This run uses the ASAP7 PDK with modified .lib files. The gates' delay, capacitance and power values were changed, so the results differ from those of the original ASAP7. The other PDK files (.lef, .gds, wire RC) are unchanged.

**src/rtl/knn_pkg.sv**
```systemverilog
// Shared definitions for the KNN vote selector: default widths, FSM states and
// width helpers for the vote counters and scan indices.
package knn_pkg;

    localparam int unsigned KNN_K      = 5;
    localparam int unsigned KNN_W      = 32;
    localparam int unsigned KNN_TYPE_W = 2;

    typedef enum logic [2:0] {
        IDLE    = 3'd0,
        COLLECT = 3'd1,
        VOTE    = 3'd2,
        DECIDE  = 3'd3,
        DONE    = 3'd4
    } state_e;

    // A counter must hold 0..k inclusive
    function automatic int unsigned cnt_width(input int unsigned k);
        return $clog2(k + 1);
    endfunction

    function automatic int unsigned idx_width(input int unsigned n);
        return (n > 1) ? $clog2(n) : 1;
    endfunction

endpackage

```
**src/rtl/knn_vote_selector_if.sv**
```systemverilog
// Sample-in / result-out bundle between the distance stage, the vote selector
// and the system controller.
interface knn_vote_selector_if
    import knn_pkg::*;
#(
    parameter int unsigned W      = KNN_W,
    parameter int unsigned TYPE_W = KNN_TYPE_W
);
    logic              start;
    logic              sample_valid;
    logic              sample_last;
    logic [W-1:0]      distance;
    logic [TYPE_W-1:0] data_type;
    logic              sample_ready;
    logic              busy;
    logic              result_valid;
    logic [TYPE_W-1:0] result_type;
    logic [W-1:0]      nearest_distance;

    modport master (
        output start, sample_valid, sample_last, distance, data_type,
        input  sample_ready, busy, result_valid, result_type, nearest_distance
    );

    modport slave (
        input  start, sample_valid, sample_last, distance, data_type,
        output sample_ready, busy, result_valid, result_type, nearest_distance
    );
endinterface

```
**src/rtl/knn_sorted_insert.sv**
```systemverilog
// K-entry list kept sorted by distance; one parallel compare-and-shift insert
// per cycle, ties resolved in arrival order.
module knn_sorted_insert #(
    parameter int unsigned K      = 5,
    parameter int unsigned W      = 32,
    parameter int unsigned TYPE_W = 2
) (
    input  logic              clk,
    input  logic              rst,
    input  logic              i_clear,
    input  logic              i_insert,
    input  logic [W-1:0]      i_distance,
    input  logic [TYPE_W-1:0] i_type,
    output logic              o_valid [K],
    output logic [W-1:0]      o_dist  [K],
    output logic [TYPE_W-1:0] o_type  [K]
);
    logic              r_valid [K];
    logic [W-1:0]      r_dist  [K];
    logic [TYPE_W-1:0] r_type  [K];

    // Slot is empty or strictly farther than the new sample; monotone across ranks
    logic w_after [K];

    always_comb begin
        for (int i = 0; i < K; i++) begin
            w_after[i] = !r_valid[i] || (r_dist[i] > i_distance);
        end
    end

    // First w_after slot takes the new sample, later slots take their predecessor
    always_ff @(posedge clk or posedge rst) begin
        if (rst) begin
            for (int i = 0; i < K; i++) begin
                r_valid[i] <= 1'b0;
                r_dist[i]  <= '0;
                r_type[i]  <= '0;
            end
        end else if (i_clear) begin
            for (int i = 0; i < K; i++) begin
                r_valid[i] <= 1'b0;
            end
        end else if (i_insert) begin
            if (w_after[0]) begin
                r_valid[0] <= 1'b1;
                r_dist[0]  <= i_distance;
                r_type[0]  <= i_type;
            end
            for (int i = 1; i < K; i++) begin
                if (w_after[i]) begin
                    if (w_after[i-1]) begin
                        r_valid[i] <= r_valid[i-1];
                        r_dist[i]  <= r_dist[i-1];
                        r_type[i]  <= r_type[i-1];
                    end else begin
                        r_valid[i] <= 1'b1;
                        r_dist[i]  <= i_distance;
                        r_type[i]  <= i_type;
                    end
                end
            end
        end
    end

    assign o_valid = r_valid;
    assign o_dist  = r_dist;
    assign o_type  = r_type;

endmodule

```
**src/rtl/knn_vote_selector.sv**
```systemverilog
// KNN back end: collects the K nearest samples, counts one vote per cycle,
// scans the class counters and presents the winning class.
module knn_vote_selector
    import knn_pkg::*;
#(
    parameter int unsigned K      = KNN_K,
    parameter int unsigned W      = KNN_W,
    parameter int unsigned TYPE_W = KNN_TYPE_W
) (
    input logic          clk,
    input logic          rst,
    knn_vote_selector_if.slave bus
);
    localparam int unsigned NTYPES = 1 << TYPE_W;
    localparam int unsigned CNT_W  = cnt_width(K);
    localparam int unsigned VIDX_W = idx_width(K);

    state_e r_state, w_state_nxt;
    logic   w_accept, w_clear;

    logic              w_list_valid [K];
    logic [W-1:0]      w_list_dist  [K];
    logic [TYPE_W-1:0] w_list_type  [K];

    logic [CNT_W-1:0]  r_cnt [NTYPES];
    logic [VIDX_W-1:0] r_vidx;
    logic [TYPE_W-1:0] r_didx;
    logic [CNT_W-1:0]  r_best_cnt;
    logic [TYPE_W-1:0] r_best_type;
    logic [TYPE_W-1:0] w_final_type;
    logic              w_vote_last, w_decide_last;

    logic              r_sample_ready, r_busy, r_result_valid;
    logic [TYPE_W-1:0] r_result_type;
    logic [W-1:0]      r_nearest;

    knn_sorted_insert #(.K(K), .W(W), .TYPE_W(TYPE_W)) u_list (
        .clk        (clk),
        .rst        (rst),
        .i_clear    (w_clear),
        .i_insert   (w_accept),
        .i_distance (bus.distance),
        .i_type     (bus.data_type),
        .o_valid    (w_list_valid),
        .o_dist     (w_list_dist),
        .o_type     (w_list_type)
    );

    assign w_vote_last   = (r_vidx == VIDX_W'(K - 1));
    assign w_decide_last = (r_didx == TYPE_W'(NTYPES - 1));
    // Strict compare keeps the lowest class index on ties
    assign w_final_type  = (r_cnt[r_didx] > r_best_cnt) ? r_didx : r_best_type;

    always_ff @(posedge clk or posedge rst) begin
        if (rst) r_state <= IDLE;
        else     r_state <= w_state_nxt;
    end

    // start overrides everything, including a coincident sample
    always_comb begin
        w_state_nxt = r_state;
        w_accept    = 1'b0;
        w_clear     = 1'b0;
        if (bus.start) begin
            w_state_nxt = COLLECT;
            w_clear     = 1'b1;
        end else begin
            case (r_state)
                COLLECT: begin
                    if (bus.sample_valid) begin
                        w_accept = 1'b1;
                        if (bus.sample_last) w_state_nxt = VOTE;
                    end
                end
                VOTE:    if (w_vote_last)   w_state_nxt = DECIDE;
                DECIDE:  if (w_decide_last) w_state_nxt = DONE;
                default: w_state_nxt = r_state;
            endcase
        end
    end

    always_ff @(posedge clk or posedge rst) begin
        if (rst) begin
            for (int i = 0; i < NTYPES; i++) r_cnt[i] <= '0;
            r_vidx         <= '0;
            r_didx         <= '0;
            r_best_cnt     <= '0;
            r_best_type    <= '0;
            r_sample_ready <= 1'b0;
            r_busy         <= 1'b0;
            r_result_valid <= 1'b0;
            r_result_type  <= '0;
            r_nearest      <= '0;
        end else begin
            r_sample_ready <= (w_state_nxt == COLLECT);
            r_busy         <= (w_state_nxt == COLLECT) || (w_state_nxt == VOTE) ||
                              (w_state_nxt == DECIDE);
            r_result_valid <= (w_state_nxt == DONE);
            if (w_clear) begin
                for (int i = 0; i < NTYPES; i++) r_cnt[i] <= '0;
                r_vidx      <= '0;
                r_didx      <= '0;
                r_best_cnt  <= '0;
                r_best_type <= '0;
            end else if (r_state == VOTE) begin
                if (w_list_valid[r_vidx]) begin
                    r_cnt[w_list_type[r_vidx]] <= r_cnt[w_list_type[r_vidx]] + CNT_W'(1);
                end
                r_vidx <= w_vote_last ? '0 : r_vidx + VIDX_W'(1);
            end else if (r_state == DECIDE) begin
                if (r_cnt[r_didx] > r_best_cnt) begin
                    r_best_cnt  <= r_cnt[r_didx];
                    r_best_type <= r_didx;
                end
                r_didx <= r_didx + TYPE_W'(1);
                if (w_decide_last) begin
                    r_result_type <= w_final_type;
                    r_nearest     <= w_list_dist[0];
                end
            end
        end
    end

    assign bus.sample_ready     = r_sample_ready;
    assign bus.busy             = r_busy;
    assign bus.result_valid     = r_result_valid;
    assign bus.result_type      = r_result_type;
    assign bus.nearest_distance = r_nearest;

endmodule
```
**src/flat_wrapper.sv**
```systemverilog
// flat-port wrapper written by rule: the top's interface ports become plain ports
module knn_vote_selector_flat import knn_pkg::*;
#(
    parameter int unsigned K      = KNN_K,
    parameter int unsigned W      = KNN_W,
    parameter int unsigned TYPE_W = KNN_TYPE_W
)
  (clk, rst, bus_start, bus_sample_valid, bus_sample_last, bus_distance, bus_data_type, bus_sample_ready, bus_busy, bus_result_valid, bus_result_type, bus_nearest_distance);
  knn_vote_selector_if #(.W(W), .TYPE_W(TYPE_W)) bus_i ();
  input logic clk;
  input logic rst;
  input wire logic [$bits(bus_i.start)-1:0] bus_start;
  input wire logic [$bits(bus_i.sample_valid)-1:0] bus_sample_valid;
  input wire logic [$bits(bus_i.sample_last)-1:0] bus_sample_last;
  input wire logic [$bits(bus_i.distance)-1:0] bus_distance;
  input wire logic [$bits(bus_i.data_type)-1:0] bus_data_type;
  output wire logic [$bits(bus_i.sample_ready)-1:0] bus_sample_ready;
  output wire logic [$bits(bus_i.busy)-1:0] bus_busy;
  output wire logic [$bits(bus_i.result_valid)-1:0] bus_result_valid;
  output wire logic [$bits(bus_i.result_type)-1:0] bus_result_type;
  output wire logic [$bits(bus_i.nearest_distance)-1:0] bus_nearest_distance;
  assign bus_i.start = bus_start;
  assign bus_i.sample_valid = bus_sample_valid;
  assign bus_i.sample_last = bus_sample_last;
  assign bus_i.distance = bus_distance;
  assign bus_i.data_type = bus_data_type;
  assign bus_sample_ready = bus_i.sample_ready;
  assign bus_busy = bus_i.busy;
  assign bus_result_valid = bus_i.result_valid;
  assign bus_result_type = bus_i.result_type;
  assign bus_nearest_distance = bus_i.nearest_distance;
  knn_vote_selector #(.K(K), .W(W), .TYPE_W(TYPE_W)) u_core (.clk(clk), .rst(rst), .bus(bus_i));
endmodule
```
**config.mk**
```make
export PLATFORM = asap7
export DESIGN_NAME = knn_vote_selector_flat
export DESIGN_NICKNAME = d
export VERILOG_FILES = /design/src/rtl/knn_pkg.sv /design/src/rtl/knn_vote_selector_if.sv /design/src/rtl/knn_sorted_insert.sv /design/src/rtl/knn_vote_selector.sv /design/src/flat_wrapper.sv
export SDC_FILE = /design/constraint.sdc
export NUM_CORES = 1
export LEC_CHECK = 0
export BC_NLDM_LIB_FILES = /design/modified/asap7sc7p5t_AO_RVT_FF_nldm_211120.lib /design/modified/asap7sc7p5t_INVBUF_RVT_FF_nldm_220122.lib /design/modified/asap7sc7p5t_OA_RVT_FF_nldm_211120.lib /design/modified/asap7sc7p5t_SIMPLE_RVT_FF_nldm_211120.lib /design/modified/asap7sc7p5t_SEQ_RVT_FF_nldm_220123.lib
export BUFFER_PORTS_ARGS = -buffer_cell BUFx2_ASAP7_75t_R
export CAP_MARGIN = 10
export CORE_MARGIN = 1.2
export CORE_UTILIZATION = 35
export CORNER = BC
export DETAILED_ROUTE_END_ITERATION = 16
export PLACE_DENSITY = 0.59
export SYNTH_ARGS = -nofsm -noshare
export SYNTH_HDL_FRONTEND = slang
export SYNTH_SLANG_ARGS = --single-unit
```
**constraint.sdc**
```tcl
# times in ps, capacitances in fF
create_clock -name clk -period 540 [get_ports clk]
set_input_delay 108 -clock clk [delete_from_list [all_inputs] [get_ports clk]]
set_output_delay 108 -clock clk [all_outputs]
set_load 0.5 [all_outputs]
```
**asap7_excerpts/config.mk**
```make
# Excerpt of asap7/config.mk
# A value set with ?= is a default, which the design's own settings replace.
export DONT_USE_CELLS          = *x1p*_ASAP7* *xp*_ASAP7*
export DONT_USE_CELLS          += SDF* ICG*
export MIN_ROUTING_LAYER       ?= M2
export MIN_CLK_ROUTING_LAYER   ?= M4
export MAX_ROUTING_LAYER       ?= M7
```
**asap7_excerpts/tech.lef**
```lef
# Excerpt of asap7/lef/asap7_tech_1x_201209.lef
LAYER M1
  TYPE ROUTING ;
  DIRECTION VERTICAL ;
  PITCH 0.036 ;
  WIDTH 0.018 ;
END M1
LAYER M2
  TYPE ROUTING ;
  DIRECTION HORIZONTAL ;
  WIDTH 0.018 ;
  PITCH 0.045 0.036 ;
END M2
LAYER M3
  TYPE ROUTING ;
  DIRECTION VERTICAL ;
  PITCH 0.036 ;
  WIDTH 0.018 ;
END M3
LAYER M4
  TYPE ROUTING ;
  DIRECTION HORIZONTAL ;
  PITCH 0.048 ;
  WIDTH 0.024 ;
END M4
LAYER M5
  TYPE ROUTING ;
  DIRECTION VERTICAL ;
  PITCH 0.048 ;
  WIDTH 0.024 ;
END M5
LAYER M6
  TYPE ROUTING ;
  DIRECTION HORIZONTAL ;
  PITCH 0.064 ;
  WIDTH 0.032 ;
END M6
LAYER M7
  TYPE ROUTING ;
  DIRECTION VERTICAL ;
  PITCH 0.064 ;
  WIDTH 0.032 ;
  TYPE ROUTING ;
  DIRECTION VERTICAL ;
END M7
# Excerpt of asap7/lef/asap7sc7p5t_28_R_1x_220121a.lef
SITE asap7sc7p5t
  CLASS CORE ;
  SIZE 0.054 BY 0.270 ;
END asap7sc7p5t
```
**asap7_excerpts/setRC.tcl**
```tcl
# Excerpt of asap7/setRC.tcl
# kohm/um and fF/um, for estimates until the routed wires are extracted.
set_layer_rc -layer M2 -resistance 4.62311E-02 -capacitance 1.84542E-01
set_layer_rc -layer M3 -resistance 3.63251E-02 -capacitance 1.53955E-01
set_layer_rc -layer M4 -resistance 2.03083E-02 -capacitance 1.89434E-01
set_layer_rc -layer M5 -resistance 1.93005E-02 -capacitance 1.71593E-01
set_layer_rc -layer M6 -resistance 1.18619E-02 -capacitance 1.76146E-01
set_layer_rc -layer M7 -resistance 1.25311E-02 -capacitance 1.47030E-01
set_wire_rc -signal -resistance 3.23151E-02 -capacitance 1.73323E-01
set_wire_rc -clock -resistance 5.13971E-02 -capacitance 1.44549E-01
```
**asap7_excerpts/modified/cells.lib**
```liberty
/* Modified .lib (not the original ASAP7 values) */
/* Excerpt of the modified library that the flow read. Cells: for some kinds of gate, the type with
   the most total area after synthesis of run 1. It also covers part of the worst setup path after
   synthesis of run 1. Delay tables are given for some arcs of that path, cut to the rows and
   columns near its slews and loads. Where several tables fit an arc's edges, the slowest sets its
   delay; tables that set no delay on this path are left out. The other tables are samples, cut to
   their first index points. Units and nominal conditions, the same in each file, are given once.
   Other cells, attributes and tables are omitted. */
/* /design/modified/asap7sc7p5t_AO_RVT_FF_nldm_211120.lib (modified) */
library (asap7sc7p5t_AO_RVT_FF_nldm_211120) {
  delay_model : table_lookup;
  capacitive_load_unit (1,ff);
  leakage_power_unit : "1pW";
  time_unit : "1ps";
  voltage_unit : "1V";
  nom_voltage : 0.77;
  lu_table_template (delay_template_7x7_x1) {
    variable_1 : input_net_transition;
    variable_2 : total_output_net_capacitance;
  }
  cell (AOI21x1_ASAP7_75t_R) {
    area : 0.11664;
    leakage_power () {
      value : 84.8322;
    }
    pin (Y) {
      direction : output;
      function : "(!A1 * !B) + (!A2 * !B)";
      max_capacitance : 23.04;
    }
    pin (A1) {
      direction : input;
      capacitance : 1.21499;
      rise_capacitance : 1.19881;
      fall_capacitance : 1.21499;
    }
    pin (A2) {
      direction : input;
      capacitance : 1.06797;
      rise_capacitance : 1.06706;
      fall_capacitance : 1.06797;
    }
    pin (B) {
      direction : input;
      capacitance : 1.21679;
      rise_capacitance : 1.21679;
      fall_capacitance : 1.21435;
    }
  }
  cell (AOI22x1_ASAP7_75t_R) {
    area : 0.1458;
    pin (Y) {
      direction : output;
      function : "(!A1 * !B1) + (!A1 * !B2) + (!A2 * !B1) + (!A2 * !B2)";
      max_capacitance : 46.08;
      timing () {
        related_pin : "A2";
        timing_sense : negative_unate;
        timing_type : combinational;
        when : "(A1 * !B1 * B2)";
        cell_rise (delay_template_7x7_x1) {
          index_1 ("10, 20, 40");
          index_2 ("0.72, 1.44");
          values ( \
            "12.4033, 14.7309", \
            "15.516, 18.4661", \
            "19.9013, 23.7151" \
          );
        }
      }
    }
    pin (A1) {
      direction : input;
      capacitance : 1.17493;
      rise_capacitance : 1.17493;
      fall_capacitance : 1.15828;
    }
    pin (A2) {
      direction : input;
      capacitance : 1.30826;
      rise_capacitance : 1.30826;
      fall_capacitance : 1.30784;
    }
    pin (B1) {
      direction : input;
      capacitance : 1.08113;
      rise_capacitance : 1.08041;
      fall_capacitance : 1.08113;
    }
    pin (B2) {
      direction : input;
      capacitance : 1.22359;
      rise_capacitance : 1.20927;
      fall_capacitance : 1.22359;
    }
  }
}
/* /design/modified/asap7sc7p5t_INVBUF_RVT_FF_nldm_220122.lib (modified) */
library (asap7sc7p5t_INVBUF_RVT_FF_nldm_211120) {
  lu_table_template (delay_template_7x7_x1) {
    variable_1 : input_net_transition;
    variable_2 : total_output_net_capacitance;
  }
  cell (BUFx12f_ASAP7_75t_R) {
    area : 0.26244;
    pin (Y) {
      direction : output;
      function : "A";
      max_capacitance : 368.64;
      timing () {
        related_pin : "A";
        timing_sense : positive_unate;
        timing_type : combinational;
        cell_fall (delay_template_7x7_x1) {
          index_1 ("5, 10, 20");
          index_2 ("11.52, 23.04");
          values ( \
            "17.6386, 21.311", \
            "19.6598, 23.36", \
            "23.4693, 27.1914" \
          );
        }
      }
    }
    pin (A) {
      direction : input;
      capacitance : 2.78387;
      rise_capacitance : 2.78387;
      fall_capacitance : 2.77869;
    }
  }
  cell (BUFx2_ASAP7_75t_R) {
    area : 0.0729;
    leakage_power () {
      value : 94.8067;
    }
    pin (Y) {
      direction : output;
      function : "A";
      max_capacitance : 92.16;
      timing () {
        related_pin : "A";
        timing_sense : positive_unate;
        timing_type : combinational;
        cell_rise (delay_template_7x7_x1) {
          index_1 ("5, 10");
          index_2 ("2.88, 5.76");
          values ( \
            "19.0837, 24.2511", \
            "21.0192, 26.1897" \
          );
        }
      }
    }
    pin (A) {
      direction : input;
      capacitance : 0.617435;
      rise_capacitance : 0.617435;
      fall_capacitance : 0.617075;
    }
  }
  cell (BUFx3_ASAP7_75t_R) {
    area : 0.08748;
    pin (Y) {
      direction : output;
      function : "A";
      max_capacitance : 92.16;
      timing () {
        related_pin : "A";
        timing_sense : positive_unate;
        timing_type : combinational;
        cell_fall (delay_template_7x7_x1) {
          index_1 ("5, 10, 20");
          index_2 ("2.88, 5.76");
          values ( \
            "17.37, 20.7926", \
            "19.405, 22.8191", \
            "23.2864, 26.707" \
          );
        }
      }
    }
    pin (A) {
      direction : input;
      capacitance : 0.742059;
      rise_capacitance : 0.741902;
      fall_capacitance : 0.742059;
    }
  }
  cell (BUFx6f_ASAP7_75t_R) {
    area : 0.1458;
    pin (Y) {
      direction : output;
      function : "A";
      max_capacitance : 184.32;
      timing () {
        related_pin : "A";
        timing_sense : positive_unate;
        timing_type : combinational;
        cell_fall (delay_template_7x7_x1) {
          index_1 ("10, 20, 40");
          index_2 ("2.88, 5.76, 11.52, 23.04");
          values ( \
            "16.84, 18.88, 22.3587, 28.4723", \
            "20.7152, 22.7867, 26.2017, 32.3119", \
            "26.2769, 28.4634, 32.0368, 38.2788" \
          );
        }
      }
    }
    pin (A) {
      direction : input;
      capacitance : 1.42648;
      rise_capacitance : 1.42648;
      fall_capacitance : 1.42269;
    }
  }
  cell (INVx1_ASAP7_75t_R) {
    area : 0.04374;
    leakage_power () {
      value : 38.4871;
    }
    pin (Y) {
      direction : output;
      function : "!A";
      max_capacitance : 46.08;
      timing () {
        related_pin : "A";
        timing_sense : negative_unate;
        timing_type : combinational;
        cell_rise (delay_template_7x7_x1) {
          index_1 ("5, 10");
          index_2 ("0.72, 1.44, 2.88");
          values ( \
            "4.68473, 6.46604, 9.95413", \
            "6.01789, 7.98289, 11.4553" \
          );
        }
      }
    }
    pin (A) {
      direction : input;
      capacitance : 0.594833;
      rise_capacitance : 0.5948;
      fall_capacitance : 0.594833;
    }
  }
}
/* /design/modified/asap7sc7p5t_OA_RVT_FF_nldm_211120.lib (modified) */
library (asap7sc7p5t_OA_RVT_FF_nldm_211120) {
  lu_table_template (delay_template_7x7_x1) {
    variable_1 : input_net_transition;
    variable_2 : total_output_net_capacitance;
  }
  power_lut_template (power_template_7x7_x1) {
    variable_1 : input_transition_time;
    variable_2 : total_output_net_capacitance;
  }
  cell (OA21x2_ASAP7_75t_R) {
    area : 0.10206;
    leakage_power () {
      value : 107.738;
    }
    pin (Y) {
      direction : output;
      function : "(A1 * B) + (A2 * B)";
      max_capacitance : 92.16;
      timing () {
        related_pin : "A1";
        timing_sense : positive_unate;
        timing_type : combinational;
        cell_rise (delay_template_7x7_x1) {
          index_1 ("5, 10");
          index_2 ("1.44, 2.88");
          values ( \
            "11.6773, 13.5666", \
            "12.7684, 14.6582" \
          );
        }
      }
      internal_power () {
        related_pin : "B";
        when : "(!A1 * A2)";
        rise_power (power_template_7x7_x1) {
          index_1 ("5, 10");
          index_2 ("1.44, 2.88, 5.76");
          values ( \
            "0.344916, 0.360878, 0.378665", \
            "0.335544, 0.350446, 0.369179" \
          );
        }
      }
    }
    pin (A1) {
      direction : input;
      capacitance : 0.568888;
      rise_capacitance : 0.56131;
      fall_capacitance : 0.568888;
    }
    pin (A2) {
      direction : input;
      capacitance : 0.596611;
      rise_capacitance : 0.596611;
      fall_capacitance : 0.596547;
    }
    pin (B) {
      direction : input;
      capacitance : 0.585415;
      rise_capacitance : 0.585415;
      fall_capacitance : 0.578912;
    }
  }
}
/* /design/modified/asap7sc7p5t_SIMPLE_RVT_FF_nldm_211120.lib (modified) */
library (asap7sc7p5t_SIMPLE_RVT_FF_nldm_250407) {
  lu_table_template (delay_template_7x7) {
    variable_1 : input_net_transition;
    variable_2 : total_output_net_capacitance;
  }
  power_lut_template (power_template_7x7) {
    variable_1 : input_transition_time;
    variable_2 : total_output_net_capacitance;
  }
  cell (AND2x2_ASAP7_75t_R) {
    area : 0.08748;
    cell_leakage_power : 83.1644;
    leakage_power () {
      value : 83.1644;
    }
    pin (Y) {
      direction : output;
      function : "(A * B)";
      max_capacitance : 92.16;
      timing () {
        related_pin : "A";
        timing_sense : positive_unate;
        timing_type : combinational;
        cell_rise (delay_template_7x7) {
          index_1 ("5, 10");
          index_2 ("1.44, 2.88");
          values ( \
            "17.7384, 20.7757", \
            "18.9223, 21.9568" \
          );
        }
      }
    }
    pin (A) {
      direction : input;
      capacitance : 0.503319;
      rise_capacitance : 0.503319;
      fall_capacitance : 0.49327;
    }
    pin (B) {
      direction : input;
      capacitance : 0.51354;
      rise_capacitance : 0.512764;
      fall_capacitance : 0.51354;
    }
  }
  cell (MAJx2_ASAP7_75t_R) {
    area : 0.13122;
    cell_leakage_power : 136.354;
    leakage_power () {
      value : 136.354;
    }
    pin (Y) {
      direction : output;
      function : "(A * B) + (A * C) + (B * C)";
      max_capacitance : 92.16;
      timing () {
        related_pin : "A";
        timing_sense : positive_unate;
        timing_type : combinational;
        cell_rise (delay_template_7x7) {
          index_1 ("5, 10");
          index_2 ("1.44, 2.88");
          values ( \
            "12.057, 13.9224", \
            "13.1049, 14.9674" \
          );
        }
      }
    }
    pin (A) {
      direction : input;
      capacitance : 0.646887;
      rise_capacitance : 0.646887;
      fall_capacitance : 0.646587;
    }
    pin (B) {
      direction : input;
      capacitance : 1.22569;
      rise_capacitance : 1.21486;
      fall_capacitance : 1.22569;
    }
    pin (C) {
      direction : input;
      capacitance : 1.05552;
      rise_capacitance : 1.05302;
      fall_capacitance : 1.05552;
    }
  }
  cell (NAND2x1_ASAP7_75t_R) {
    area : 0.08748;
    cell_leakage_power : 112.455;
    leakage_power () {
      value : 112.455;
    }
    pin (Y) {
      direction : output;
      function : "(!A) + (!B)";
      max_capacitance : 46.08;
      timing () {
        related_pin : "A";
        timing_sense : negative_unate;
        timing_type : combinational;
        cell_rise (delay_template_7x7) {
          index_1 ("5, 10, 20");
          index_2 ("0.72, 1.44, 2.88");
          values ( \
            "6.20395, 7.80576, 10.9194", \
            "7.51518, 9.12656, 12.2614", \
            "9.83544, 11.7527, 15.0112" \
          );
        }
      }
      internal_power () {
        related_pin : "B";
        rise_power (power_template_7x7) {
          index_1 ("5, 10, 20");
          index_2 ("0.72, 1.44");
          values ( \
            "0.264172, 0.288825", \
            "0.24094, 0.26233", \
            "0.232727, 0.245523" \
          );
        }
      }
    }
    pin (A) {
      direction : input;
      capacitance : 0.766076;
      rise_capacitance : 0.766076;
      fall_capacitance : 0.74217;
    }
    pin (B) {
      direction : input;
      capacitance : 0.76719;
      rise_capacitance : 0.766047;
      fall_capacitance : 0.76719;
    }
  }
  cell (NOR2x1_ASAP7_75t_R) {
    area : 0.08748;
    cell_leakage_power : 77.5252;
    leakage_power () {
      value : 77.5252;
    }
    pin (Y) {
      direction : output;
      function : "(!A * !B)";
      max_capacitance : 46.08;
      timing () {
        related_pin : "A";
        timing_sense : negative_unate;
        timing_type : combinational;
        cell_rise (delay_template_7x7) {
          index_1 ("5, 10, 20");
          index_2 ("0.72, 1.44");
          values ( \
            "6.58985, 8.42458", \
            "7.77353, 9.66682", \
            "9.29849, 11.5558" \
          );
        }
      }
    }
    pin (A) {
      direction : input;
      capacitance : 1.10033;
      rise_capacitance : 1.06328;
      fall_capacitance : 1.10033;
    }
    pin (B) {
      direction : input;
      capacitance : 1.11523;
      rise_capacitance : 1.11523;
      fall_capacitance : 1.11325;
    }
  }
  cell (OR2x2_ASAP7_75t_R) {
    area : 0.08748;
    cell_leakage_power : 139.907;
    leakage_power () {
      value : 139.907;
    }
    pin (Y) {
      direction : output;
      function : "(A) + (B)";
      max_capacitance : 92.16;
    }
    pin (A) {
      direction : input;
      capacitance : 0.516707;
      rise_capacitance : 0.50536;
      fall_capacitance : 0.516707;
    }
    pin (B) {
      direction : input;
      capacitance : 0.514838;
      rise_capacitance : 0.514838;
      fall_capacitance : 0.514324;
    }
  }
  cell (OR3x1_ASAP7_75t_R) {
    area : 0.08748;
    pin (Y) {
      direction : output;
      function : "(A) + (B) + (C)";
      max_capacitance : 46.08;
      timing () {
        related_pin : "C";
        timing_sense : positive_unate;
        timing_type : combinational;
        cell_fall (delay_template_7x7) {
          index_1 ("5, 10, 20, 40");
          index_2 ("0.72, 1.44");
          values ( \
            "24.4876, 27.6708", \
            "25.5843, 28.7663", \
            "27.6956, 30.863", \
            "30.859, 34.1309" \
          );
        }
      }
    }
    pin (A) {
      direction : input;
      capacitance : 0.588326;
      rise_capacitance : 0.588326;
      fall_capacitance : 0.58722;
    }
    pin (B) {
      direction : input;
      capacitance : 0.551868;
      rise_capacitance : 0.541314;
      fall_capacitance : 0.551868;
    }
    pin (C) {
      direction : input;
      capacitance : 0.581641;
      rise_capacitance : 0.569847;
      fall_capacitance : 0.581641;
    }
  }
  cell (TIEHIx1_ASAP7_75t_R) {
    area : 0.04374;
    cell_leakage_power : 1.25403;
    leakage_power () {
      value : 1.25403;
    }
    pin (H) {
      direction : output;
      function : "1";
    }
  }
  cell (XNOR2x2_ASAP7_75t_R) {
    area : 0.16038;
    cell_leakage_power : 257.79;
    leakage_power () {
      value : 257.79;
    }
    pin (Y) {
      direction : output;
      function : "(A * B) + (!A * !B)";
      max_capacitance : 92.16;
      timing () {
        related_pin : "B";
        timing_sense : negative_unate;
        timing_type : combinational;
        when : "!A";
        cell_fall (delay_template_7x7) {
          index_1 ("20, 40");
          index_2 ("1.44, 2.88, 5.76");
          values ( \
            "23.2431, 25.4195, 28.9979", \
            "25.4632, 27.6195, 31.1672" \
          );
        }
      }
    }
    pin (A) {
      direction : input;
      capacitance : 0.790035;
      rise_capacitance : 0.785356;
      fall_capacitance : 0.790035;
    }
    pin (B) {
      direction : input;
      capacitance : 0.740468;
      rise_capacitance : 0.740468;
      fall_capacitance : 0.670298;
    }
  }
}
/* /design/modified/asap7sc7p5t_SEQ_RVT_FF_nldm_220123.lib (modified) */
library (asap7sc7p5t_SEQ_RVT_FF_nldm_220123) {
  lu_table_template (delay_template_7x7) {
    variable_1 : input_net_transition;
    variable_2 : total_output_net_capacitance;
  }
  power_lut_template (passive_power_template_7x1) {
    variable_1 : input_transition_time;
  }
  cell (DFFASRHQNx1_ASAP7_75t_R) {
    area : 0.37908;
    leakage_power () {
      value : 158.257;
    }
    pin (QN) {
      direction : output;
      function : "IQN";
      max_capacitance : 46.08;
      timing () {
        related_pin : "CLK";
        timing_sense : non_unate;
        timing_type : rising_edge;
        cell_rise (delay_template_7x7) {
          index_1 ("5, 10");
          index_2 ("0.72, 1.44, 2.88");
          values ( \
            "51.352, 56.2614, 64.3645", \
            "53.458, 58.3814, 66.4884" \
          );
        }
      }
    }
    pin (CLK) {
      direction : input;
      capacitance : 0.533341;
      rise_capacitance : 0.533341;
      fall_capacitance : 0.533135;
      internal_power () {
        when : "(!D * !RESETN * !SETN * !QN)";
        rise_power (passive_power_template_7x1) {
          index_1 ("5, 10, 20");
          values ( \
            "0.39471, 0.388999, 0.383467" \
          );
        }
      }
    }
    pin (D) {
      direction : input;
      capacitance : 0.660835;
      rise_capacitance : 0.660835;
      fall_capacitance : 0.657742;
    }
    pin (RESETN) {
      direction : input;
      capacitance : 0.851084;
      rise_capacitance : 0.851084;
      fall_capacitance : 0.848321;
    }
    pin (SETN) {
      direction : input;
      capacitance : 1.23433;
      rise_capacitance : 1.23184;
      fall_capacitance : 1.23433;
    }
    ff (IQN,IQNN) {
      clear : "!SETN";
      clocked_on : "CLK";
      next_state : "!D";
      preset : "!RESETN";
    }
  }
}
```
Results with the modified .lib:
* Use of the excerpt's cells after synthesis of run 1 *
instances and area
  cell                           number  total area (um2)
  DFFASRHQNx1                    237     89.842
  NAND2x1                        241     21.083
  OA21x2                         158     16.125
  XNOR2x2                        78      12.510
  AOI21x1                        82      9.564
  BUFx2                          105     7.654
  OR2x2                          76      6.648
  AOI22x1                        39      5.686
  MAJx2                          43      5.642
  INVx1                          121     5.293
  AND2x2                         47      4.112
  NOR2x1                         35      3.062
  OR3x1                          29      2.537
  BUFx3                          12      1.050
  BUFx12f                        3       0.787
  BUFx6f                         4       0.583
  TIEHIx1                        1       0.044
  types not in the excerpt (22)  370     44.192
  total                          1681    236.415

* Cell delays on the worst setup path before layout of run 1 *
Ideal clock, no wire load.

launch
  path type = input-to-reg
  input arrival = 108.0 ps

arc by arc
  cell     timing arc  edges       input transition (ps)  load (fF)  cell delay (ps)  output arrival (ps)
  BUFx2    A->Y        rise->rise  0.0                    5.44       21.7             129.7
  XNOR2x2  B->Y        rise->fall  24.0                   0.55       22.3             152.1
  OR4x1    C->Y        fall->fall  5.9                    1.21       33.6             185.7
  OR4x1    A->Y        fall->fall  15.5                   1.21       32.5             218.2
  AO21x1   B->Y        fall->fall  15.5                   1.21       23.6             241.8
  AO31x2   A1->Y       fall->fall  12.1                   0.62       16.9             258.7
  AO21x1   A2->Y       fall->fall  6.5                    0.74       17.6             276.3
  BUFx3    A->Y        fall->fall  9.2                    4.28       20.7             297.1
  OR3x1    C->Y        fall->fall  13.1                   1.42       29.3             326.4
  BUFx6f   A->Y        fall->fall  15.6                   7.79       22.3             348.7
  BUFx12f  A->Y        fall->fall  12.9                   15.27      22.0             370.7
  BUFx12f  A->Y        fall->fall  14.2                   13.08      21.8             392.4
  AOI22x1  A2->Y       fall->rise  12.9                   0.66       13.1             405.6

at the end point
  arrival time = 405.6 ps
  required time = 516.7 ps
  slack = 111.1 ps

Results with the modified .lib:
==> results of run 1 <==
[cells by family after synthesis]
group,Yosys count
adders and majority gates,43
DFF,237
AOI/OAI and AO/OA,541
other,1
and+or+nand+nor,506
buffers and inverters,245
xor gates and xnor gates,108
[per-stage QoR]
| step | power, mW | worst slack (ps) | util (%) | instances | hold slack, ps |
|---|---|---|---|---|---|
| after detailed placement | 2.97 | 49.4 | 38.1 | 2140 | 52.9 |
| after floorplan | 2.83 | 16.7 | - | 1917 | 48.9 |
| after global placement | 2.96 | 52.2 | 38.0 | 2139 | 52.3 |
| after CTS | 3.51 | 118 | 39.0 | 2167 | 24.5 |
| final | 3.50 | 111 | 39.0 | 2167 | 28.8 |
| after global routing | 3.61 | 103 | 39.0 | 2167 | 27.8 |
[sequential cells by signal, summed over array words and instances, names as in the netlist]
register and cells:
u_core.bus.busy 1, u_core.bus.result_valid 1, u_core.u_list.o_valid 5, u_core.bus.result_type 2, u_core.r_best_cnt 3, u_core.r_state 3
u_core.r_cnt 12, u_core.bus.nearest_distance 32, u_core.r_vidx 3, u_core.bus.sample_ready 1, u_core.u_list.o_dist 160, u_core.r_didx 2
u_core.u_list.o_type 10, u_core.r_best_type 2
[metal layers]
layer	share of wire, %	global-route usage [%]	up-vias
M5	2.3	1.28	0
M3	51	16.0	617
M6	0	0	0
M1	-	-	6021
M2	41	18.2	9454
M7	0	0	-
M4	5.6	0.886	76
[worst max-delay path: cells and delay by family, from the launching register on]
kind / cells / cell delay, ps
xor gates and xnor gates: 1 / 26
DFF: 1 / 74
buffers and inverters: 1 / 50
AOI/OAI and AO/OA: 4 / 85
and+or+nand+nor: 4 / 170
[power groups by stage]
stage | Combinational [mW] | Clock [mW] | Sequential, mW
floorplan | 1.45 | 0 | 1.39
CTS | 1.55 | 0.560 | 1.40
global placement | 1.54 | 0 | 1.42
detailed placement | 1.55 | 0 | 1.42
global route | 1.61 | 0.578 | 1.42
finish | 1.55 | 0.550 | 1.40
[worst max path at each step]
| stage | to | slack, ps | cells after the start |
|---|---|---|---|
| detailed placement | u_core.u_list.o_dist[66] | 49 | 11 |
| global route | u_core.u_list.o_dist[67] | 103 | 10 |
| CTS | u_core.u_list.o_dist[66] | 118 | 10 |
| global placement | u_core.u_list.o_dist[67] | 52 | 11 |
| finish | u_core.u_list.o_dist[66] | 111 | 10 |
| floorplan | u_core.bus.busy | 17 | 1 |
[Yosys cell counts (22+ instances only)]
| master | count | area, sq um |
|---|---|---|
| NOR2x1 | 35 | 3.06 |
| OR2x2 | 76 | 6.65 |
| OR3x1 | 29 | 2.54 |
| OA211x2 | 98 | 11.4 |
| BUFx2 | 105 | 7.65 |
| MAJx2 | 43 | 5.64 |
| AND2x2 | 47 | 4.11 |
| INVx1 | 121 | 5.29 |
| AOI22x1 | 39 | 5.69 |
| OR4x1 | 31 | 3.16 |
| AO21x1 | 82 | 7.17 |
| OA21x2 | 158 | 16.1 |
| NAND2x1 | 241 | 21.1 |
| XNOR2x2 | 78 | 12.5 |
| XOR2x2 | 28 | 4.49 |
| AOI21x1 | 82 | 9.56 |
| OAI22x1 | 22 | 3.21 |
| DFFASRHQNx1 | 237 | 89.8 |
[layout make-up]
class / count / share of cell area (%)
Sequential cell: 237 / 34.7
Inverter: 121 / 2.05
Timing Repair Buffer: 109 / 3.60
Multi-Input combinational cell: 1198 / 50.7
Clock inverter: 9 / 0.253
Tie cell: 237 / 4.00
Tap cell: 238 / 2.68
Clock buffer: 18 / 2.00
==> metrics.txt, run 1 <==
largest net degree at the start of global routing=70; Crit. Startpoint=u_core.u_list.o_dist[93]; total track usage=7.50%; Slew Limit Fails=0; Post-CTS Setup Bufs=0; post-synthesis cell area=236 sq um; GRT Residual Overflow=0; switching power=1.10 mW; First-pass DRT Iterations=4; kind of critical path=reg -> reg; Crit Reg-Reg Startpoint=u_core.u_list.o_dist[93]; number of clock sinks=237; clock slew at reported path FFs=18 ps; post_cts resized=0; Seq/Total Area, Yosys=38.0%; slowest stage delay, CP=74 ps; I/O pins=76; cell area after layout=259 sq um; internal power=2.40 mW; run status=finished, final reports clean; WP data arrival=499 ps; ys async rst share=100%; Worst-Margin Slew=218 ps; DRT iter0 DRCs=347; vias per cell=7.46; number of global-route vias before repair=14500; Rows=95; Cell variety after synth=39; final-stage net count=1959; fraction of layout cells with a size suffix above 1=36.1%; HP Class=in -> async; Comb pwr share=44.3%; total CTS buffers=16; DR WL M3=2610 um; die area=806 sq um; combinational family with the most area after synthesis=compound AO/OA/AOI/OAI gates; CP Capture Type=flop; post-DP HPWL=3610 um; Root Buffer=BUFx8; Fmax=2.33 GHz; first-pass GRT wire length=7910 um; min Tclk post-route=429 ps; unrepaired setup endpoints after global routing=false; Clock Path Buffers=3; Final period util=79.4%; wire length on M2=2100 um; final hold vios=0; DIE HEIGHT=28.4 um; H-tree levels=1; TritonCTS clock tree=done; pwr/cell area=13500 mW/mm^2; WL/cell=2.36 um; crit start category=flop; slowest stage cell, crit path=DFFASRHQNx1; XOR/XNOR Fraction of Synth Area=7.34%; skew final=8.27 ps; crit-path max FO=15; Diodes inserted=0; sequential share of power=40.0%; average cell area after synthesis=0.141 sq um; worst reg2reg path depth=10; switch share=31.4%; most frequent cells in the layout=NAND2x1 (241), DFFASRHQNx1 (237), TIEHIx1 (237); Area after DPL=253 sq um; core area=665 sq um; R2R setup slack=111 ps; latest clock arrival within the worst-skew pair=86 ps; Vias=16200; wire length on M4=288 um; gpl congestion=0.568; P_leak=165 nW; Worst R2R End=u_core.u_list.o_dist[66]; final antenna-violating net count=0; most frequent CP cell=OR4x1; accumulated negative setup slack=0 ps; Final setup viols=0; #FFs+latches synth=237; Hold-fix buffers, CTS=0; Clk pwr share=15.7%; Syn Inst Count=1681; cell breakdown of the critical path=XNOR2x2 -> OR4x1 -> OR4x1 -> OR3x1 -> AO31x2 -> AO21x2 -> OR3x4 -> BUFx3 -> AOI21x1 -> AOI22x1; Slew HR=31.8%; commonest non-fill, non-tap cell in the layout=NAND2x1; number of port buffers=75; final wirelength=5120 um; top_reg_cell synth=DFFASRHQNx1; Remaining DRCs=0; area occupied by multi-input gates=131 sq um; max_cap viols=0; Simple-Gate Fraction of Synth Area=19.4%; area delta synth->final=9.55%; VDD IR max=0.00354 V; post-synthesis compound-gate area fraction=26.4%; die width=28.4 um; Reg area=89.8 sq um; number of synthesis warnings=1; # fillers=3260; Data required, critical path=611 ps; post-synthesis adder-cell area fraction=2.39%; Initial Util=35.6%
Note: power is estimated with default switching activity, not from simulation.
==> run 2: changes to the inputs <==
- PLACE_DENSITY: 0.59 -> 0.61
- clock period: 540 -> 390 ps (I/O delays scaled with it)
Results with the modified .lib:
==> metrics.txt, run 2 (synthesized netlist as in run 1, its figures left out) <==
die area=806 sq um (unchanged); # fillers=3291 (was 3260); largest net degree at the start of global routing=56 (was 70); slowest stage cell, crit path=DFFASRHQNx1 (unchanged); vias per cell=7.35 (was 7.46); pwr/cell area=18300 mW/mm^2 (was 13500 mW/mm^2); HP Class=in -> async (unchanged); WL/cell=2.33 um (was 2.36 um); slowest stage delay, CP=69 ps (was 74 ps); max_cap viols=0 (unchanged); area delta synth->final=16.0% (was 9.55%); Remaining DRCs=0 (unchanged); delay-heaviest family, CP=simple AND/OR/NAND/NOR gates (unchanged); Fmax=2.63 GHz (was 2.33 GHz); I/O pins=76 (unchanged); total track usage=7.85% (was 7.50%); number of port buffers=75 (unchanged); CP Capture Type=flop (unchanged); Reg area=89.8 sq um (unchanged); VDD IR max=0.00544 V (was 0.00354 V); final hold vios=0 (unchanged); P_leak=182 nW (was 165 nW); number of clock sinks=237 (unchanged); Final period util=97.5% (was 79.4%); Worst-Margin Slew=146 ps (was 218 ps); first-pass GRT wire length=8230 um (was 7910 um); Rows=95 (unchanged); most frequent cells in the layout=NAND2x1 (241), DFFASRHQNx1 (237), TIEHIx1 (237) (unchanged); Final setup viols=0 (unchanged); crit start category=flop (unchanged); DIE HEIGHT=28.4 um (unchanged); cell breakdown of the critical path=AND2x2 -> OR5x1 -> OR5x1 -> OR4x1 -> OA31x2 -> AO21x2 -> BUFx3 -> BUFx6f -> NAND2x1 -> OA21x2 -> OA21x2 (was XNOR2x2 -> OR4x1 -> OR4x1 -> OR3x1 -> AO31x2 -> AO21x2 -> OR3x4 -> BUFx3 -> AOI21x1 -> AOI22x1); Diodes inserted=0 (unchanged); Vias=17000 (was 16200); Place WS=-24.5 ps (was 49.4 ps); run status=finished, final reports clean (unchanged); fraction of layout cells with a size suffix above 1=40.8% (was 36.1%); post-DP HPWL=3940 um (was 3610 um); clock slew at reported path FFs=18 ps (about the same); Root Buffer=BUFx8 (unchanged); skew final=9.84 ps (was 8.27 ps); crit-path max FO=32 (was 15); final-stage net count=2108 (was 1959); WP buf/inv=2 (was 1); unrepaired setup endpoints after global routing=false (unchanged); Data required, critical path=458 ps (was 611 ps); Initial Util=35.6% (unchanged); number of global-route vias before repair=15300 (was 14500); wire length on M4=392 um (was 288 um); Slew Limit Fails=0 (unchanged); final wirelength=5400 um (was 5120 um); TritonCTS clock tree=done (unchanged); total power=5.02 mW (was 3.50 mW); kind of critical path=reg -> reg (unchanged); total CTS buffers=15 (was 16); max reg flops=160 (unchanged); DRT iter0 DRCs=500 (was 347); H-tree levels=1 (unchanged); GRT Residual Overflow=0 (unchanged); core area=665 sq um (unchanged); latest clock arrival within the worst-skew pair=88 ps (was 86 ps); DR WL M3=2690 um (was 2610 um); die width=28.4 um (unchanged); Final Util=41.2% (was 39.0%); commonest non-fill, non-tap cell in the layout=NAND2x1 (unchanged); WP data arrival=448 ps (was 499 ps); gpl congestion=0.576 (was 0.568); Clock Path Buffers=3 (unchanged); area occupied by multi-input gates=131 sq um (about the same); Slew HR=54.4% (was 31.8%); final antenna-violating net count=0 (unchanged); post-route setup slack=9.91 ps (was 111 ps); wire length on M2=2200 um (was 2100 um); min Tclk post-route=380 ps (was 429 ps); First-pass DRT Iterations=4 (unchanged)
## run 2: changes by cell type in the layout (fill, tap and decap cells not counted), sizes merged
cell / delta
BUF: +149
OR3: +1
INV: -2
CKINVDC: +1
## run 2: worst paths after layout
kind,slack [ps],start,cells after the start,to
setup / recovery,10,u_core.u_list.o_dist[53],11,u_core.u_list.o_dist[21]
hold / removal,6,rst,3,u_core.bus.nearest_distance[6]
setup reg to reg,10,u_core.u_list.o_dist[53],11,u_core.u_list.o_dist[21]
hold reg to reg,53,u_core.r_cnt[0],1,u_core.r_cnt[0]
max in group asynchronous,264,rst,4,u_core.u_list.o_dist[127]
min in group clk,8,bus_data_type[1],2,u_core.u_list.o_type[9]
## run 2: where the power goes
part / switching [mW] / leakage, nW / internal, mW
clock network: 0.364 / 5.83 / 0.373
registers: 0.347 / 23.5 / 1.53
logic: 0.863 / 153 / 1.55
total: 1.57 / 182 / 3.45
## run 2: repair_timing
action,in CTS,in global routing
pin swaps,0,2
setup buffers,0,2
endpoints found under the setup margin,18,33
hold buffers,2,0
hold endpoints to repair,24,0
gates resized for setup,1,8
cloned,0,2
## run 2: tightest hold or removal path, cell delays in order
cell and delay (ps):
BUFx2 13, BUFx2 19, INVx5 16
## run 2: cell type report
class / instances / area share [%]
Sequential cell: 237 / 32.8
Clock buffer: 18 / 1.79
Clock inverter: 8 / 0.303
Multi-Input combinational cell: 1199 / 48.0
Tie cell: 237 / 3.78
Timing Repair Buffer: 258 / 8.92
Inverter: 121 / 1.95
Tap cell: 238 / 2.53
## run 2: layer usage
metal | part of all wire (%) | vias up | global-route usage (%)
M1 | - | 6322 | -
M2 | 41 | 9832 | 19.3
M3 | 50 | 795 | 16.3
M4 | 7.3 | 81 | 1.36
M5 | 2.2 | 0 | 1.26
M6 | 0 | 0 | 0
M7 | 0 | - | 0
## run 2: stage by stage
stage	TNS (ps)	area (sq um)	std cells	hold slack [ps]
2_1_floorplan	-3.84	247	1917	48.9
3_3_place_gp	-2768	267	2284	52.6
3_5_place_dp	-2829	267	2284	51.1
6_report	0	274	2316	6.28
5_1_grt	0	274	2316	2.45
4_1_cts	-23.2	273	2312	3.65
==> run 3: changes to the inputs <==
- ABC_AREA: not set -> 1
- GPL_ROUTABILITY_DRIVEN: not set -> 0
Results with the modified .lib:
==> metrics.txt, run 3 <==
WP data arrival=399 ps (was 448 ps); wire length on M2=2830 um (was 2200 um); top cell type's share of synthesized area=29.9% (was 38.0%); Rows=107 (was 95); number of clock sinks=237 (unchanged); pwr/cell area=16600 mW/mm^2 (was 18300 mW/mm^2); Data required, critical path=454 ps (was 458 ps); max_cap viols=0 (unchanged); run status=finished, final reports clean (unchanged); first-pass GRT wire length=10100 um (was 8230 um); Seq/Total Area, Yosys=29.9% (was 38.0%); total CTS buffers=16 (was 15); post-synthesis cell area=300 sq um (was 236 sq um); ys async rst share=100% (unchanged); crit start category=flop (unchanged); final hold vios=0 (unchanged); total power=5.38 mW (was 5.02 mW); wire length on M4=455 um (was 392 um); Cell variety after synth=31 (was 39); Worst-Margin Slew=209 ps (was 146 ps); post_cts resized=0 (was 1); VDD IR max=0.00561 V (was 0.00544 V); final antenna-violating net count=0 (unchanged); cell area after layout=324 sq um (was 274 sq um); DIE HEIGHT=31.7 um (was 28.4 um); Diodes inserted=0 (unchanged); Reg area=89.8 sq um (unchanged); grt M3 use=15.6% (was 16.3%); # fillers=4389 (was 3291); post-synthesis adder-cell area fraction=1.75% (was 2.39%); First-pass DRT Iterations=4 (unchanged); Initial Util=35.6% (about the same); crit-path max FO=18 (was 32); Final setup viols=0 (unchanged); most common cell in the netlist=NAND2x1 (unchanged); WL/cell=2.17 um (was 2.33 um); GR Layer Usage M2=20.0% (was 19.3%); clock slew at reported path FFs=18 ps (about the same); post-synthesis compound-gate area fraction=9.15% (was 26.4%); total track usage=7.85% (about the same); M4 Use GR=1.35% (was 1.36%); area delta synth->final=7.97% (was 16.0%); HP Class=in -> reg (was in -> async); fraction of layout cells with a size suffix above 1=12.3% (was 40.8%); Slew Limit Fails=0 (unchanged); busiest grt layer=M2 (unchanged); unrepaired setup endpoints after global routing=false (unchanged); Slew HR=34.6% (was 54.4%); Final period util=85.9% (was 97.5%); Non-Filler Instances=3019 (was 2316); Synth area leader=DFFASRHQNx1 (unchanged); number of global-route vias before repair=17800 (was 15300); P_leak=242 nW (was 182 nW); DR WL M3=3120 um (was 2690 um); XOR/XNOR Fraction of Synth Area=5.98% (was 7.34%); #FFs+latches synth=237 (unchanged); combinational family with the most area after synthesis=simple AND/OR/NAND/NOR gates (was compound AO/OA/AOI/OAI gates); die width=31.7 um (was 28.4 um); final wirelength=6570 um (was 5400 um); Simple-Gate Fraction of Synth Area=43.5% (was 19.4%); Vias=20000 (was 17000); TritonCTS clock tree=done (unchanged); number of port buffers=75 (unchanged); final-stage net count=2781 (was 2108); Clock Path Buffers=3 (unchanged); area occupied by multi-input gates=181 sq um (was 131 sq um); largest cells by area after synthesis=DFFASRHQNx1 (30%), NAND2x1 (29%), NAND3x1 (9.1%) (was DFFASRHQNx1 (38%), NAND2x1 (8.9%), OA21x2 (6.8%)); vias per cell=6.62 (was 7.35); accumulated negative setup slack=0 ps (unchanged); post-DP HPWL=4610 um (was 3940 um); most instantiated cells after synthesis=NAND2x1 (985), INVx1 (390), DFFASRHQNx1 (237), NAND3x1 (171), OAI21x1 (144) (was NAND2x1 (241), DFFASRHQNx1 (237), OA21x2 (158), INVx1 (121), BUFx2 (105)); Fmax=2.99 GHz (was 2.63 GHz); Area after DPL=317 sq um (was 267 sq um); Syn Inst Count=2499 (was 1681); skew final=9.93 ps (was 9.84 ps); average cell area after synthesis=0.120 sq um (was 0.141 sq um); Root Buffer=BUFx8 (unchanged); I/O pins=76 (unchanged); max reg flops=160 (unchanged); H-tree levels=1 (unchanged); number of synthesis warnings=1 (unchanged); top_reg_cell synth=DFFASRHQNx1 (unchanged); commonest non-fill, non-tap cell in the layout=NAND2x1 (unchanged); core area=844 sq um (was 665 sq um); DRT iter0 DRCs=297 (was 500); min Tclk post-route=335 ps (was 380 ps); largest net degree at the start of global routing=69 (was 56); Remaining DRCs=0 (unchanged); most frequent cells in the layout=NAND2x1 (985), INVx1 (390), DFFASRHQNx1 (237), TIEHIx1 (237), NAND3x1 (171) (was NAND2x1 (241), DFFASRHQNx1 (237), TIEHIx1 (237)); GRT Residual Overflow=0 (unchanged); CP Capture Type=flop (unchanged); latest clock arrival within the worst-skew pair=88 ps (about the same); kind of critical path=reg -> reg (unchanged); placed cells=2991 (was 2284); die area=0.00100 sq mm (was 806 sq um)
## run 3: cell count changes in the layout (fill, tap and decap cells not counted), moves of 93 or more
cell     previous run  this run
NAND2x1           241       985
INVx1             122       390
NAND3x1             3       171
OA21x2            158         5
OAI21x1            11       144
BUFx3             142        24
OA211x2            98         5
## run 3: final cells by class
cell class | count | share of cell area [%]
Tie cell | 237 | 3.20
Inverter | 403 | 5.54
Multi-Input combinational cell | 1732 | 55.9
Sequential cell | 237 | 27.7
Tap cell | 268 | 2.41
Timing Repair Buffer | 115 | 3.12
Clock buffer | 21 | 1.85
Clock inverter | 6 | 0.229
## run 3: logic make-up (layout without fill, tap and decap cells)
kind of cell / after synthesis / in the layout
and+or+nand+nor: 1337 / 1337
other: 1 / 237
DFF: 237 / 237
buffers and inverters: 529 / 545
xor gates and xnor gates: 112 / 112
adders and majority gates: 40 / 40
AOI/OAI and AO/OA: 243 / 243
## run 3: per-stage QoR
| step | hold slack, ps | worst slack (ps) | util (%) |
|---|---|---|---|
| after floorplan | 45.2 | 101 | - |
| after global placement | 48.1 | 41.5 | 37.6 |
| after detailed placement | 47.2 | 40.9 | 37.6 |
| after CTS | 4.68 | 60.0 | 38.4 |
| after global routing | 5.93 | 39.4 | 38.4 |
| final | 8.67 | 55.0 | 38.4 |
## run 3: what timing repair did
item                                    CTS  global route
setup buffers                             0             0
hold endpoints to repair                 20             0
hold buffers                              1             0
endpoints found under the setup margin    0             0
## run 3: report_power, final
group | internal [mW] | total [mW] | switching [mW]
clock | 0.455 | 0.841 | 0.386
combinational | 1.30 | 2.85 | 1.55
sequential | 1.41 | 1.69 | 0.274
total | 3.17 | 5.38 | 2.21
## run 3: path summary, 6_finish.rpt
path                                         from                              end  cells after the start  slack (ps)
worst max-delay path            u_core.r_state[2]  u_core.bus.nearest_distance[13]                     10          55
worst min-delay path             bus_data_type[1]          u_core.u_list.o_type[9]                      3           9
worst max register to register  u_core.r_state[2]  u_core.bus.nearest_distance[13]                     10          55
worst min register to register    u_core.r_cnt[6]                  u_core.r_cnt[6]                      1          49
max in group asynchronous                     rst          u_core.u_list.o_type[6]                      4         251
min in group asynchronous                     rst  u_core.bus.nearest_distance[18]                      3           9
## run 3: worst max-delay path, cell delays in order, from the launching register on
cell,delay (ps)
DFFASRHQNx1,71
INVx1,12
NOR2x1,17
AND2x2,28
NAND2x1,11
NOR2x1,11
INVx1,17
NOR2x1,16
INVx1,44
BUFx6f,34
AO21x1,28
## run 3: per-layer routing
metal,vias up,part of all wire (%)
M7,-,0
M2,11300,43
M3,773,47
M1,7765,-
M6,0,0
M4,89,6.9
M5,0,2.6
